`config.mk`:
```
export PLATFORM = asap7
export DESIGN_NAME = lsu_ctrl
export DESIGN_NICKNAME = d
export VERILOG_FILES = /design/src/rtl/lsu_ctrl.sv
export SDC_FILE = /design/constraint.sdc
export NUM_CORES = 1
export LEC_CHECK = 0
export BUFFER_PORTS_ARGS = -buffer_cell BUFx3_ASAP7_75t_R
export CAP_MARGIN = 20
export CORE_MARGIN = 1.2
export CORE_UTILIZATION = 48
export CORNER = WC
export CTS_CLUSTER_SIZE = 16
export DETAILED_ROUTE_END_ITERATION = 7
export PLACE_DENSITY = 0.79
export SYNTH_ARGS = -nofsm -noshare
export SYNTH_HDL_FRONTEND = slang
export SYNTH_SLANG_ARGS = --single-unit
```
`constraint.sdc`:
```
# times in ps, capacitances in fF
create_clock -name clk -period 500 [get_ports clk]
set_input_delay 25 -clock clk [delete_from_list [all_inputs] [get_ports clk]]
set_output_delay 25 -clock clk [all_outputs]
set_load 0.5 [all_outputs]
```
`src/rtl/lsu_ctrl.sv`:
```
// lsu_ctrl: RV32I load/store controller between execute stage and data memory.
// Latency: 2+ cycles accept-to-resp_valid for memory ops, 1 cycle for rejected ops.
// Backpressure: req_ready only in IDLE; mem_req held until mem_ack. Option macro: LSU_TIMEOUT_EN.
module lsu_ctrl #(
  parameter int TIMEOUT_CYCLES = 255
) (
  input  logic        clk,
  input  logic        rst,
  input  logic        req_valid,
  output logic        req_ready,
  input  logic        is_store,
  input  logic [2:0]  funct3,
  input  logic [31:0] addr,
  input  logic [31:0] store_data,
  output logic        mem_req,
  output logic        mem_we,
  output logic [31:0] mem_addr,
  output logic [31:0] mem_wdata,
  output logic [3:0]  mem_be,
  input  logic        mem_ack,
  input  logic [31:0] mem_rdata,
  output logic        resp_valid,
  output logic [31:0] ld_data,
  output logic        resp_err
);

  typedef enum logic [1:0] {S_IDLE, S_WAIT, S_RESP} state_t;

  state_t      state_q, state_d;
  logic        is_store_q, is_store_d;
  logic [2:0]  f3_q, f3_d;
  logic [31:0] addr_q, addr_d;
  logic [31:0] sdata_q, sdata_d;
  logic [31:0] ld_q, ld_d;
  logic        err_q, err_d;

  logic        illegal, misalign;
  logic [7:0]  byte_sel;
  logic [15:0] half_sel;
  logic [31:0] ld_ext;
  logic [3:0]  st_be;
  logic [31:0] st_wdata;

`ifdef LSU_TIMEOUT_EN
  logic [31:0] cnt_q, cnt_d;
`else
  logic unused_timeout;
  assign unused_timeout = (TIMEOUT_CYCLES > 0);
`endif

  // Classify the incoming request: unsupported width code or unaligned address.
  always_comb begin
    illegal  = (funct3 == 3'b011) || (funct3[2:1] == 2'b11) || (is_store && funct3[2]);
    misalign = ((funct3[1:0] == 2'b01) && addr[0]) ||
               ((funct3 == 3'b010) && (addr[1:0] != 2'b00));
  end

  // Pick the addressed byte/half from the returned word and extend it.
  always_comb begin
    case (addr_q[1:0])
      2'd0:    byte_sel = mem_rdata[7:0];
      2'd1:    byte_sel = mem_rdata[15:8];
      2'd2:    byte_sel = mem_rdata[23:16];
      default: byte_sel = mem_rdata[31:24];
    endcase
    half_sel = addr_q[1] ? mem_rdata[31:16] : mem_rdata[15:0];
    case (f3_q)
      3'b000:  ld_ext = {{24{byte_sel[7]}}, byte_sel};
      3'b001:  ld_ext = {{16{half_sel[15]}}, half_sel};
      3'b100:  ld_ext = {24'd0, byte_sel};
      3'b101:  ld_ext = {16'd0, half_sel};
      default: ld_ext = mem_rdata;
    endcase
  end

  // Replicate store data across lanes and enable only the addressed bytes.
  always_comb begin
    case (f3_q[1:0])
      2'b00: begin
        st_be    = 4'b0001 << addr_q[1:0];
        st_wdata = {4{sdata_q[7:0]}};
      end
      2'b01: begin
        st_be    = addr_q[1] ? 4'b1100 : 4'b0011;
        st_wdata = {2{sdata_q[15:0]}};
      end
      default: begin
        st_be    = 4'b1111;
        st_wdata = sdata_q;
      end
    endcase
  end

  // State and request/response registers; reset abandons any access in flight.
  always_ff @(posedge clk or posedge rst) begin
    if (rst) begin
      state_q    <= S_IDLE;
      is_store_q <= 1'b0;
      f3_q       <= 3'd0;
      addr_q     <= 32'd0;
      sdata_q    <= 32'd0;
      ld_q       <= 32'd0;
      err_q      <= 1'b0;
`ifdef LSU_TIMEOUT_EN
      cnt_q      <= 32'd0;
`endif
    end else begin
      state_q    <= state_d;
      is_store_q <= is_store_d;
      f3_q       <= f3_d;
      addr_q     <= addr_d;
      sdata_q    <= sdata_d;
      ld_q       <= ld_d;
      err_q      <= err_d;
`ifdef LSU_TIMEOUT_EN
      cnt_q      <= cnt_d;
`endif
    end
  end

  // Next-state: accept in IDLE, wait for ack (or watchdog) in WAIT, one-cycle RESP.
  always_comb begin
    state_d    = state_q;
    is_store_d = is_store_q;
    f3_d       = f3_q;
    addr_d     = addr_q;
    sdata_d    = sdata_q;
    ld_d       = ld_q;
    err_d      = err_q;
`ifdef LSU_TIMEOUT_EN
    cnt_d      = cnt_q;
`endif
    case (state_q)
      S_IDLE: begin
        if (req_valid) begin
          is_store_d = is_store;
          f3_d       = funct3;
          addr_d     = addr;
          sdata_d    = store_data;
          ld_d       = 32'd0;
          err_d      = illegal || misalign;
          state_d    = (illegal || misalign) ? S_RESP : S_WAIT;
`ifdef LSU_TIMEOUT_EN
          cnt_d      = 32'd0;
`endif
        end
      end
      S_WAIT: begin
        if (mem_ack) begin
          ld_d    = is_store_q ? 32'd0 : ld_ext;
          err_d   = 1'b0;
          state_d = S_RESP;
`ifdef LSU_TIMEOUT_EN
        end else if (cnt_q == 32'(TIMEOUT_CYCLES - 1)) begin
          ld_d    = 32'd0;
          err_d   = 1'b1;
          state_d = S_RESP;
        end else begin
          cnt_d   = cnt_q + 32'd1;
`endif
        end
      end
      default: state_d = S_IDLE;
    endcase
  end

  // Outputs decode from state so they are quiet outside WAIT/RESP and stable during WAIT.
  always_comb begin
    req_ready  = (state_q == S_IDLE);
    mem_req    = (state_q == S_WAIT);
    mem_we     = mem_req && is_store_q;
    mem_addr   = mem_req ? {addr_q[31:2], 2'b00} : 32'd0;
    mem_be     = mem_req ? (is_store_q ? st_be : 4'b1111) : 4'd0;
    mem_wdata  = (mem_req && is_store_q) ? st_wdata : 32'd0;
    resp_valid = (state_q == S_RESP);
    resp_err   = resp_valid && err_q;
    ld_data    = resp_valid ? ld_q : 32'd0;
  end

endmodule

```
Word level (Yosys, flattened, before mapping)

Cells that the tools add are included.

Flip-flop bits (word level): 103
Input bits: 104
Logic and storage cells: 62

Eq/ne operators: 14
Shift operators: 1
Muxes and demuxes: 22
Reductions and logical operators: 18

Operator list:

| operator              | count |
|---|---|
| $mux W32              | 6 |
| $pmux W32 S2          | 2 |
| $pmux W32 S4          | 1 |
| $pmux W8 S3           | 1 |
| $mux W16              | 1 |
| $mux W4               | 3 |
| $eq A2 B1 Y1 const B  | 4 |
| $pmux W4 S2           | 1 |
| $eq A2 B2 Y1 const B  | 3 |
| $eq A3 B2 Y1 const B  | 2 |
| $eq A3 B3 Y1 const B  | 2 |
| $logic_not A2 Y1      | 3 |
| $mux W2               | 3 |
| $logic_and A1 B1 Y1   | 5 |
| $logic_or A1 B1 Y1    | 4 |
| $pmux W2 S2           | 1 |
| $reduce_and A2 Y1     | 2 |
| $reduce_bool A2 Y1    | 2 |
| $shl A1 B2 Y4 const A | 1 |
| $eq A3 B1 Y1 const B  | 1 |
| $logic_not A3 Y1      | 1 |
| $reduce_and A3 Y1     | 1 |
| $mux W1               | 2 |
| $ne A2 B1 Y1 const B  | 1 |
| 2 further kinds       | 2 |

Depth between registers and ports, before layout

Gate-level depths: netlist of the first run.

Depth after elaboration: 7
Gate-level depth with buffers: 8

Least setup slack after synthesis of the first run

OpenSTA, ideal clock, no wires.

Kind: register to register
Start: register addr_q[1]
End: register ld_q[12]
Library setup time: 39.6 ps
Arrival time: 363.9 ps
Data required time: 460.4 ps
Path slack: 96.5 ps
Cell stages (with the launch flop): 7
Buffers on the path: 1
Cell sequence: DFFASRHQNx1 > BUFx4f > INVx2 > AOI211x1 > OR4x1 > OA211x2 > OAI22x1

Word-level cells in the longest chain between the ends: 6
Elaborated cells between the ends (all ways): 9

Ends and longest elaborated chain:

| item                                 | line | text |
|---|---|---|
| start, declared                      | 32   | `logic [31:0] addr_q, addr_d;` |
| start signal, assigned               | 111  | `addr_q <= addr_d;` |
| $eq A2 B2 Y1 (tied with other cells) | 60   | `case (addr_q[1:0])` |
| $pmux W8 S3                          | 60   |  |
| $pmux W32 S4 *                       | 67   | `case (f3_q)` |
| $mux W32 *                           | 150  | `ld_d = is_store_q ? 32'd0 : ld_ext;` |
| $mux W32 *                           | 149  | `if (mem_ack) begin` |
| $pmux W32 S2 *                       | 133  | `case (state_q)` |
| end signal, assigned                 | 113  | `ld_q <= ld_d;` |
| end, declared                        | 34   | `logic [31:0] ld_q, ld_d;` |

Every way passes the cells marked *; elsewhere a longest branch is shown, timed or not. The select of a mux whose other input is x is not followed.
A chain may end at the register's enable or synchronous reset.

Final worst setup path of the first run

Start: register state_q[0]
End: output mem_wdata[29]

Word-level cells in the longest chain between the ends: 3

Ends and longest elaborated chain:

| item                   | line | text |
|---|---|---|
| start, declared        | 29   | `state_t state_q, state_d;` |
| start signal, assigned | 108  | `state_q <= state_d;` |
| $eq A2 B1 Y1           | 170  | `mem_req = (state_q == S_WAIT);` |
| $logic_and A1 B1 Y1    | 174  | `mem_wdata = (mem_req && is_store_q) ? st_wdata : 32'd0;` |
| $mux W32               | 174  |  |
| end, declared          | 18   | `output logic [31:0] mem_wdata,` |

No other way between the ends.

==> results.md, run 1 <==
* Status: completed
* Placer Congestion at 0.5725
* Kind of critical path: register to primary output
* Cell Area, Synth at 88.05 µm²
* Clock Root Buffer: BUFx4
* Crit path max fanout at 8
* Num CTS Buffers at 9
* Area Overhead vs Synth at 49.49%
* H-tree levels at 3
* Max-capacitance violation count at 0
* Die height at 15.94 µm
* Post-route setup slack at 12.13 ps
* Row count at 49
* Top-Level Pins at 209
* Slew margin rel. at 40.73%
* Post-synth ARST share at 100.0%
* M4 WL at 443 µm
* Hold_ws at 3.162 ps
* Tcrit/Tclk final at 97.57%
* Vias in the first global route at 7634
* Fin. Hold Viols at 0
* Clock latency on the worst-skew pair at 100 ps
* Post-Synthesis Cells at 637
* Worst Hold Class: input pin to async pin
* Via Count at 8574
* Antenna Nets Post-Route at 0
* Main synth FF type: DFFASRHQNx1
* M3 wire len at 1388 µm
* Residual DRC count at 0
* Share of layout cells above drive strength 1 at 57.23%
* Die width at 15.94 µm
* Synth warn at 1
* Drt wl/cell at 2.174 µm
* Setup Viol. Count Final at 0
* CTS tree: done
* Final wirelength at 2770 µm
* Worst clock skew at 7.383 ps
* Distinct cells, synth at 31
* Reg clk slew, reported paths at 47 ps
* Worst Max-Slew Pin Slew at 189.7 ps
* Gr ovfl total at 0
* Largest net degree at the start of global routing at 63
* Path depth of the worst reg2reg path at 5
* Total GRT Usage at 11.90%
* 1st-iter DRT viols at 259
* Seq/Total Area, Yosys at 44.35%
* Power Total at 0.0007823 W
* Slew Limit Fails at 0
* Tmin final at 487.9 ps
* Crit path launch type: register
* Longest Clk Path Bufs at 2
* Pwr Density at 5943 nW/µm²
* P_leak at 1566 nW
* DRT Pass-1 Iters at 4
* Fin util at 73.70%
* Fin nets at 1275
* Core area at 178.6 µm²
* #FFs+latches synth at 103
* Pre-CTS setup slack at 47.87 ps
* CP arrival at 463 ps
* Worst IR Drop VDD at 2.248 mV
* M2 Routed Length at 829 µm
* Critical Path RT at 475 ps
* First-pass GRT wire length at 3820 µm
* Buffers on Ports at 206
* Die Area at 254.2 µm²
* Initial Utilization at 49.30%
* Ant diodes at 0
* Vias per Instance at 6.730
* Fmax at 2.050 GHz
* CP Capture Type: primary output
* HPWL after DPL at 1708 µm
* Fin Setup TNS at 0 ps
* CTS sink count at 103
* Syn Area/Cell at 0.1382 µm²
metrics by stage:
| step | cells | instance area (µm²) |
|---|---|---|
| after floorplan | 740 | 92.57 |
| after global placement | 991 | 109.9 |
| after detailed placement | 991 | 109.9 |
| after CTS | 1209 | 126.5 |
| after global routing | 1274 | 131.6 |
| final | 1274 | 131.6 |
state kept, by name (all words and copies together), names as in the netlist:
signal and count:
addr_q 32, err_q 1, f3_q 3, is_store_q 1
ld_q 32, sdata_q 32, state_q 2
worst max-delay path, stage by stage (launching register included):
cell	delay, ps
DFFASRHQNx1	118
BUFx10	50
OR3x2	75
BUFx4f	49
AOI211x1	32
BUFx3	36
cells in the final DEF (no fill, tap or decap), types with 7 or more instances in the layout:
| cell | Yosys | layout |
|---|---|---|
| OA211x2 | 30 | 30 |
| AND3x1 | 36 | 36 |
| INVx1 | 46 | 43 |
| OA21x2 | 79 | 79 |
| OR2x2 | 16 | 16 |
| DFFASRHQNx1 | 103 | 103 |
| NOR2x1 | 40 | 40 |
| NAND2x1 | 85 | 85 |
| BUFx3 | 4 | 209 |
| AND2x2 | 23 | 23 |
| AOI211x1 | 11 | 11 |
| AO32x1 | 9 | 9 |
| AO221x1 | 17 | 17 |
| AO21x1 | 26 | 26 |
| BUFx2 | 68 | 273 |
| TIEHIx1 | 1 | 103 |
| BUFx4 | 0 | 10 |
| OAI22x1 | 7 | 7 |
final timing paths:
| kind | startpoint | endpoint | slack (ps) |
|---|---|---|---|
| worst min-delay path | rst | ld_q[19]$_DFFE_PP0P_ | 3 |
| min in group clk | addr[9] | addr_q[9]$_DFFE_PP0P_ | 5 |
| worst max register to register | f3_q[1]$_DFFE_PP0P_ | ld_q[16]$_DFFE_PP0P_ | 38 |
| worst min register to register | ld_q[12]$_DFFE_PP0P_ | ld_q[12]$_DFFE_PP0P_ | 87 |
| worst max-delay path | state_q[0]$_DFFE_PP0P_ | mem_wdata[29] | 12 |
| max in group asynchronous | rst | ld_q[22]$_DFFE_PP0P_ | 328 |
what timing repair did:
action | 4_1_cts | 5_1_grt
hold endpoints to repair | 145 | 45
setup buffers | 0 | 6
pin swaps | 0 | 1
cloned | 0 | 2
gates resized for setup | 8 | 13
endpoints found under the setup margin | 32 | 47
hold buffers | 202 | 58
layout make-up:
type | count | area (µm²)
Fill cell | 811 | 46.98
Multi-Input combinational cell | 407 | 41.07
Timing Repair Buffer | 493 | 39.72
Sequential cell | 103 | 39.05
Tap cell | 98 | 2.858
Inverter | 51 | 2.435
Clock buffer | 10 | 1.094
Clock inverter | 6 | 0.7290
Tie cell | 105 | 4.593
Timing Repair inverter | 1 | 0.08748
power by group:
group	leakage [nW]	total, W	internal [W]	switching [W]
combinational	1290	0.000397	0.000209	0.000186
clock	26.4	0.000105	0.0000360	0.0000685
sequential	246	0.000281	0.000236	0.0000448
total	1570	0.000782	0.000481	0.000299
Yosys cell counts (all sizes together), types with 4 or more instances:
cell type | count | share of area, %
OAI21 | 6 | 0.79
NOR2 | 40 | 4.0
BUF | 74 | 6.3
OA211 | 30 | 4.0
OR2 | 16 | 1.6
OA21 | 79 | 9.2
OR4 | 4 | 0.46
AOI21 | 5 | 0.66
DFFASRHQN | 103 | 44
INV | 51 | 2.6
AO21 | 26 | 2.6
AND2 | 23 | 2.3
OR3 | 5 | 0.50
AO32 | 9 | 1.2
OAI22 | 7 | 1.2
AOI211 | 11 | 2.2
AND3 | 37 | 3.7
AO221 | 17 | 2.8
NAND2 | 86 | 8.6
kinds of logic after synthesis:
kind of cell           share of synthesized area, %
AOI/OAI and AO/OA                             25.40
and+or+nand+nor                               21.23
buffers and inverters                         8.925
DFF                                           44.35
other                                       0.09935
per-layer routing:
metal / vias up / global-route usage [%] / share of wire, %
M1: 3106 / - / -
M2: 4475 / 25.98 / 30
M3: 865 / 24.10 / 50
M4: 128 / 4.651 / 16
M5: 0 / 3.501 / 3.9
M6: 0 / 0 / 0
M7: - / 0 / 0
Power figures use the tool's default switching activity.
==> run 2, diff against run 1 <==
--- a/config.mk
+++ b/config.mk
@@ -13,6 +13,7 @@
 export CTS_CLUSTER_SIZE = 16
 export DETAILED_ROUTE_END_ITERATION = 7
 export PLACE_DENSITY = 0.79
+export RECOVER_POWER = 50
 export SYNTH_ARGS = -nofsm -noshare
 export SYNTH_HDL_FRONTEND = slang
 export SYNTH_SLANG_ARGS = --single-unit
==> run 2 against run 1 <==
The run now ends with max-slew violations unresolved. Via count is 0.61% lower. Register-to-register slack hardly changed. Cell area is 0.11% lower. Fmax is 0.38% higher. Sequential share of layout area hardly changed. Combinational power hardly changed. Non-clock buffer count stayed put. Utilization is 0.082 points lower. Critical path depth stayed put. Global-route usage stayed put. Critical path type unchanged.
==> results.md, run 2 (same netlist as run 1, synthesis figures left out) <==
* Status: complete, but fails checks
* Violated checks: max-slew violations
* Commonest non-fill, non-tap cells in the layout: BUFx2, BUFx3, DFFASRHQNx1, TIEHIx1, NAND2x1
* Crit path max fanout at 8 (unchanged)
* Top delay family on crit path: buffers and inverters
* Reg clk slew, reported paths at 47 ps (about the same)
* Die width at 15.94 µm (unchanged)
* CTS tree: done
* Num CTS Buffers at 9 (unchanged)
* Fmax at 2.057 GHz (+0.38%)
* M4 WL at 445 µm (+0.45%)
* Total GRT Usage at 11.90% (unchanged)
* Post-route setup slack at 13.96 ps (+1.825 ps)
* Worst clock skew at 7.351 ps (-0.03137 ps)
* Row count at 49 (unchanged)
* Cell Chain, Critical Path: BUFx10 > OR3x2 > BUFx4f > AOI211x1 > BUFx3
* CTS sink count at 103 (unchanged)
* Setup Viol. Count Final at 0 (unchanged)
* Top-Level Pins at 209 (unchanged)
* Slowest-stage cell, CP: DFFASRHQNx1
* 1st-iter DRT viols at 259 (unchanged)
* Initial Utilization at 49.30% (unchanged)
* Tmin final at 486.0 ps (-1.825 ps)
* Clock Root Buffer: BUFx4
* Slew Limit Fails at 48 (+48)
* Dpl cell area at 109.9 µm² (unchanged)
* Fin nets at 1275 (unchanged)
* Fin. Hold Viols at 0 (unchanged)
* Max-capacitance violation count at 0 (unchanged)
* Worst Max-Slew Pin Slew at 641.0 ps (+451.3 ps)
* CP Capture Type: primary output
* Share of layout cells above drive strength 1 at 57.14% (-0.085 points)
* Residual DRC count at 0 (unchanged)
* DRT Pass-1 Iters at 4 (unchanged)
* Commonest non-fill, non-tap cell in the layout: BUFx2
* H-tree levels at 3 (unchanged)
* Via Count at 8522 (-0.61%)
* M2 Routed Length at 820 µm (-1.1%)
* Vias in the first global route at 7634 (unchanged)
* Biggest regs: addr_q (32), ld_q (32), sdata_q (32)
* Ant diodes at 0 (unchanged)
* Core area at 178.6 µm² (unchanged)
* Gr ovfl total at 0 (unchanged)
* Kind of critical path: register to primary output
* Fin area at 131.5 µm² (-0.11%)
* M3 wire len at 1387 µm (about the same)
* Worst Hold Class: input pin to register
* HPWL after DPL at 1708 µm (unchanged)
* Vias per Instance at 6.689 (-0.61%)
* Clock latency on the worst-skew pair at 99 ps (about the same)
* Area Overhead vs Synth at 49.33%
* Pre-CTS setup slack at 47.87 ps (unchanged)
* Antenna Nets Post-Route at 0 (unchanged)
* Drt wl/cell at 2.169 µm (-0.25%)
* Largest net degree at the start of global routing at 63 (unchanged)
* Fin util at 73.62% (-0.082 points)
* P_leak at 1562 nW (-0.25%)
* Tcrit/Tclk final at 97.21% (-0.36 points)
* Fin Setup TNS at 0 ps (unchanged)
* WP buf/inv at 3 (unchanged)
* Buffers on Ports at 206 (unchanged)
* Slew margin rel. at -100.3% (-140 points)
* Longest Clk Path Bufs at 2 (unchanged)
* Placer Congestion at 0.5725 (unchanged)
* Critical Path RT at 475 ps (about the same)
* Crit path launch type: register
* CP arrival at 461 ps (-2 ps)
* Die Area at 254.2 µm² (unchanged)
* Die height at 15.94 µm (unchanged)
* Final wirelength at 2763 µm (-0.25%)
* Max incr delay on CP at 118 ps (about the same)
* First-pass GRT wire length at 3820 µm (unchanged)
* Pwr Density at 5944 nW/µm² (about the same)
* Worst IR Drop VDD at 2.246 mV (-0.11%)
run 2: cell count changes in the layout (fill, tap and decap cells not counted):
cell,delta
INVx4,-1
BUFx3,-2
INVx1,+1
BUFx6f,-1
BUFx2,+3
run 2: tightest hold or removal path, stage by stage:
cell	delay, ps
BUFx2	24
BUFx3	24
BUFx2	26
OA21x2	34
run 2: metal layers:
layer | vias up | global-route usage [%] | share of wire [%]
M7 | - | 0 | 0
M1 | 3106 | - | -
M3 | 873 | 24.10 | 50
M2 | 4419 | 25.98 | 30
M5 | 0 | 3.501 | 3.9
M4 | 124 | 4.651 | 16
M6 | 0 | 0 | 0
run 2: cell type report:
cell class	count	area, µm²
Inverter	51	2.391
Fill cell	813	47.12
Multi-Input combinational cell	407	41.07
Tie cell	105	4.593
Timing Repair inverter	1	0.08748
Tap cell	98	2.858
Clock inverter	6	0.7290
Timing Repair Buffer	493	39.61
Sequential cell	103	39.05
Clock buffer	10	1.094
run 2: report_power, final:
group          total (W)  internal, W  switching (W)
combinational   0.000396     0.000209       0.000186
sequential      0.000281     0.000236      0.0000448
clock           0.000104    0.0000360      0.0000682
run 2: final timing paths:
check / start / endpoint / slack [ps] / depth (start not counted)
max in group asynchronous: rst / sdata_q[30]$_DFFE_PP0P_ / 47 / 5
min in group asynchronous: rst / ld_q[17]$_DFFE_PP0P_ / 147 / 4
max: state_q[0]$_DFFE_PP0P_ / mem_wdata[29] / 14 / 5
max reg2reg: f3_q[1]$_DFFE_PP0P_ / ld_q[16]$_DFFE_PP0P_ / 37 / 5
min reg2reg: ld_q[12]$_DFFE_PP0P_ / ld_q[12]$_DFFE_PP0P_ / 87 / 1
min: addr[9] / addr_q[9]$_DFFE_PP0P_ / 5 / 4
run 2: timing repair:
| item | in CTS | in global routing |
|---|---|---|
| gates cloned | 0 | 2 |
| resized for setup | 8 | 13 |
| endpoints found under the setup margin | 32 | 47 |
| hold buffers | 202 | 58 |
| hold endpoints to repair | 145 | 45 |
| pin swaps | 0 | 1 |
| setup buffers | 0 | 6 |
run 2: per-stage QoR:
step / power [W] / hold slack, ps / instances
floorplan: 0.0005410 / 35.74 / 740
global placement: 0.0006092 / 63.10 / 991
detailed placement: 0.0006121 / 63.31 / 991
CTS: 0.0007547 / -46.05 / 1209
global route: 0.0008044 / 0.4626 / 1274
finish: 0.0007816 / 4.968 / 1274
==> run 3, diff against run 2 <==
--- a/config.mk
+++ b/config.mk
@@ -7,12 +7,14 @@
 export LEC_CHECK = 0
 export BUFFER_PORTS_ARGS = -buffer_cell BUFx3_ASAP7_75t_R
 export CAP_MARGIN = 20
+export CELL_PAD_IN_SITES_DETAIL_PLACEMENT = 0
+export CELL_PAD_IN_SITES_GLOBAL_PLACEMENT = 1
 export CORE_MARGIN = 1.2
-export CORE_UTILIZATION = 48
+export CORE_UTILIZATION = 37
 export CORNER = WC
 export CTS_CLUSTER_SIZE = 16
 export DETAILED_ROUTE_END_ITERATION = 7
-export PLACE_DENSITY = 0.79
+export PLACE_DENSITY_LB_ADDON = 0.1
 export RECOVER_POWER = 50
 export SYNTH_ARGS = -nofsm -noshare
 export SYNTH_HDL_FRONTEND = slang
==> run 3 against run 2 <==
The run still ends with max-slew violations unresolved. Sequential power about the same. Sequential share of layout area decreased by 0.099 points. Count of clock-buffer cells in the layout up 1. Critical path depth is 4 higher. Combinational power up 2%.
==> results.md, run 3 (same netlist as run 1, synthesis figures left out) <==
* Status: complete, but fails checks
* Violated checks: max-slew violations
* Gr ovfl total at 0 (unchanged)
* Longest Clk Path Bufs at 2 (unchanged)
* Initial Utilization at 37.97% (-11 points)
* Sw Share at 37.33% (-0.88 points)
* Die Area at 317.8 µm² (+25%)
* Antenna Nets Post-Route at 0 (unchanged)
* 1st-iter DRT viols at 218 (-16%)
* Clock latency on the worst-skew pair at 99 ps (about the same)
* M3 wire len at 1281 µm (-7.6%)
* CTS tree: done
* Die height at 17.83 µm (+12%)
* Tcrit/Tclk final at 96.61% (-0.59 points)
* Share of layout cells above drive strength 1 at 57.05% (-0.097 points)
* Cell Count, Final, Fillers Out at 1290 (+1.3%)
* Reg clk slew, reported paths at 47 ps (about the same)
* Worst IR Drop VDD at 1.849 mV (-18%)
* Worst Max-Slew Pin Slew at 656.7 ps (+15.78 ps)
* Top-Level Pins at 209 (unchanged)
* Placer Congestion at 0.5588 (-2.4%)
* CP arrival at 554 ps (+93 ps)
* M4 WL at 243 µm (-45%)
* Biggest regs: addr_q (32), ld_q (32), sdata_q (32)
* WP buf/inv at 5 (+2)
* Fin. Hold Viols at 0 (unchanged)
* Slowest-stage cell, CP: DFFASRHQNx1
* Critical Path RT at 571 ps (+96 ps)
* Worst clock skew at 7.537 ps (+0.1861 ps)
* Cell Chain, Critical Path: BUFx2 > INVx2 > NAND2x2 > INVx1 > AND3x2 > BUFx2 > OAI21x1 > OAI22x1 > BUFx2
* Total GRT Usage at 9.508% (-2.4 points)
* Final wirelength at 2586 µm (-6.4%)
* Setup Viol. Count Final at 0 (unchanged)
* H-tree levels at 3 (unchanged)
* Max-capacitance violation count at 0 (unchanged)
* Fin Setup TNS at 0 ps (unchanged)
* Seq pwr share at 35.4% (-0.6 points)
* Area Overhead vs Synth at 49.83%
* Slew margin rel. at -105.2% (-4.9 points)
* Int Power at 0.0004916 W (+2.1%)
* Fin nets at 1277 (+0.16%)
* Crit path max fanout at 11 (+3)
* Top delay family on crit path: buffers and inverters
* Commonest non-fill, non-tap cells in the layout: BUFx2, BUFx3, DFFASRHQNx1, TIEHIx1, NAND2x1
* Residual DRC count at 0 (unchanged)
* Tmin final at 483.1 ps (-2.971 ps)
* Clock Root Buffer: BUFx4
* Unrepaired setup endpoints after global routing: no
* Die width at 17.83 µm (+12%)
* Worst Hold Class: input pin to register
* Core area at 231.9 µm² (+30%)
* First-pass GRT wire length at 3942 µm (+3.2%)
* CP Capture Type: register
* M2 Routed Length at 943 µm (+15%)
* Commonest non-fill, non-tap cell in the layout: BUFx2
* Kind of critical path: register to register
* Ant diodes at 0 (unchanged)
* CP dominant cell by count: BUFx2
* Via Count at 8195 (-3.8%)
* Crit path launch type: register
* P_sw at 0.0002937 W (-1.6%)
* Fmax at 2.070 GHz (+0.62%)
* Pwr Density at 5964 nW/µm² (+0.34%)
* Placed Instances at 1008 (+1.7%)
* CTS sink count at 103 (unchanged)
* Largest net degree at the start of global routing at 53 (-16%)
* DRT Pass-1 Iters at 4 (unchanged)
* Slew Limit Fails at 48 (unchanged)
* HPWL after DPL at 1807 µm (+5.8%)
* P_leak at 1556 nW (-0.41%)
* Clk pwr share at 13.5% (+0.2 points)
* Num CTS Buffers at 9 (unchanged)
* Vias in the first global route at 7839 (+2.7%)
* Max incr delay on CP at 107 ps (-12 ps)
* Row count at 56 (+14%)
* Buffers on Ports at 206 (unchanged)
* Vias per Instance at 6.353 (-5.0%)
* Combinational Power Share at 51.0% (+0.3 points)
* Drt wl/cell at 2.005 µm (-7.6%)
run 3: changes by cell type in the layout (fill, tap and decap cells not counted), sizes merged:
cell / before / now
BUF: 503 / 507
INV: 57 / 55
run 3: worst register-to-register path, delay by kind of cell (launching register included):
family	cells	stage delay, ps
buffers and inverters	5	201
DFF	1	107
and+or+nand+nor	2	98
AOI/OAI and AO/OA	2	50
run 3: final timing paths:
kind | start | endpoint | slack (ps) | cells after the start
worst max register to register | state_q[0]$_DFFE_PP0P_ | ld_q[8]$_DFFE_PP0P_ | 17 | 9
max in group asynchronous | rst | sdata_q[4]$_DFFE_PP0P_ | 49 | 5
min in group asynchronous | rst | addr_q[10]$_DFFE_PP0P_ | 154 | 4
worst min-delay path | req_valid | addr_q[1]$_DFFE_PP0P_ | 5 | 3
worst min register to register | ld_q[11]$_DFFE_PP0P_ | ld_q[11]$_DFFE_PP0P_ | 85 | 1
worst max-delay path | state_q[0]$_DFFE_PP0P_ | ld_q[8]$_DFFE_PP0P_ | 17 | 9
run 3: area by class of cell:
class	instances	area [µm²]
fill	1316	99.96
multi-input combinational	407	41.06
timing repair buffer	496	39.72
sequential	103	39.05
tie	105	4.593
tap	112	3.266
inverter	51	2.362
clock buffer	11	1.166
clock inverter	5	0.7144
run 3: per-stage QoR:
stage	utilization (%)	hold WS, ps	setup slack [ps]	cell area, µm²	power [W]
after floorplan	-	35.74	96.54	92.57	0.0005410
after global placement	47.63	63.23	61.18	110.4	0.0006150
after detailed placement	47.63	63.41	50.66	110.4	0.0006174
after CTS	55.08	-47.84	1.642	127.7	0.0007761
after global routing	56.89	0.6981	0.7215	131.9	0.0008181
final	56.89	4.919	16.93	131.9	0.0007868
run 3: routing by layer:
| metal | vias to the layer above | global-route usage [%] |
|---|---|---|
| M1 | 3110 | - |
| M2 | 4437 | 21.03 |
| M3 | 521 | 19.42 |
| M4 | 125 | 2.679 |
| M5 | 2 | 3.404 |
| M6 | 0 | 0 |
| M7 | - | 0 |
run 3: what timing repair did:
item                                    CTS  global route
pin swaps                                 0             0
setup buffers                             3             3
gates resized for setup                  10            11
endpoints found under the setup margin   71            57
hold buffers                            206            53
endpoints found under the hold margin   146            79
cloned                                    0             1
run 3: power groups by stage:
stage	logic [W]	clock network (W)	registers, W
global placement	0.000333	0	0.000282
CTS	0.000391	0.000108	0.000278
detailed placement	0.000335	0	0.000283
finish	0.000402	0.000107	0.000279
floorplan	0.000264	0	0.000277
global route	0.000423	0.000113	0.000283
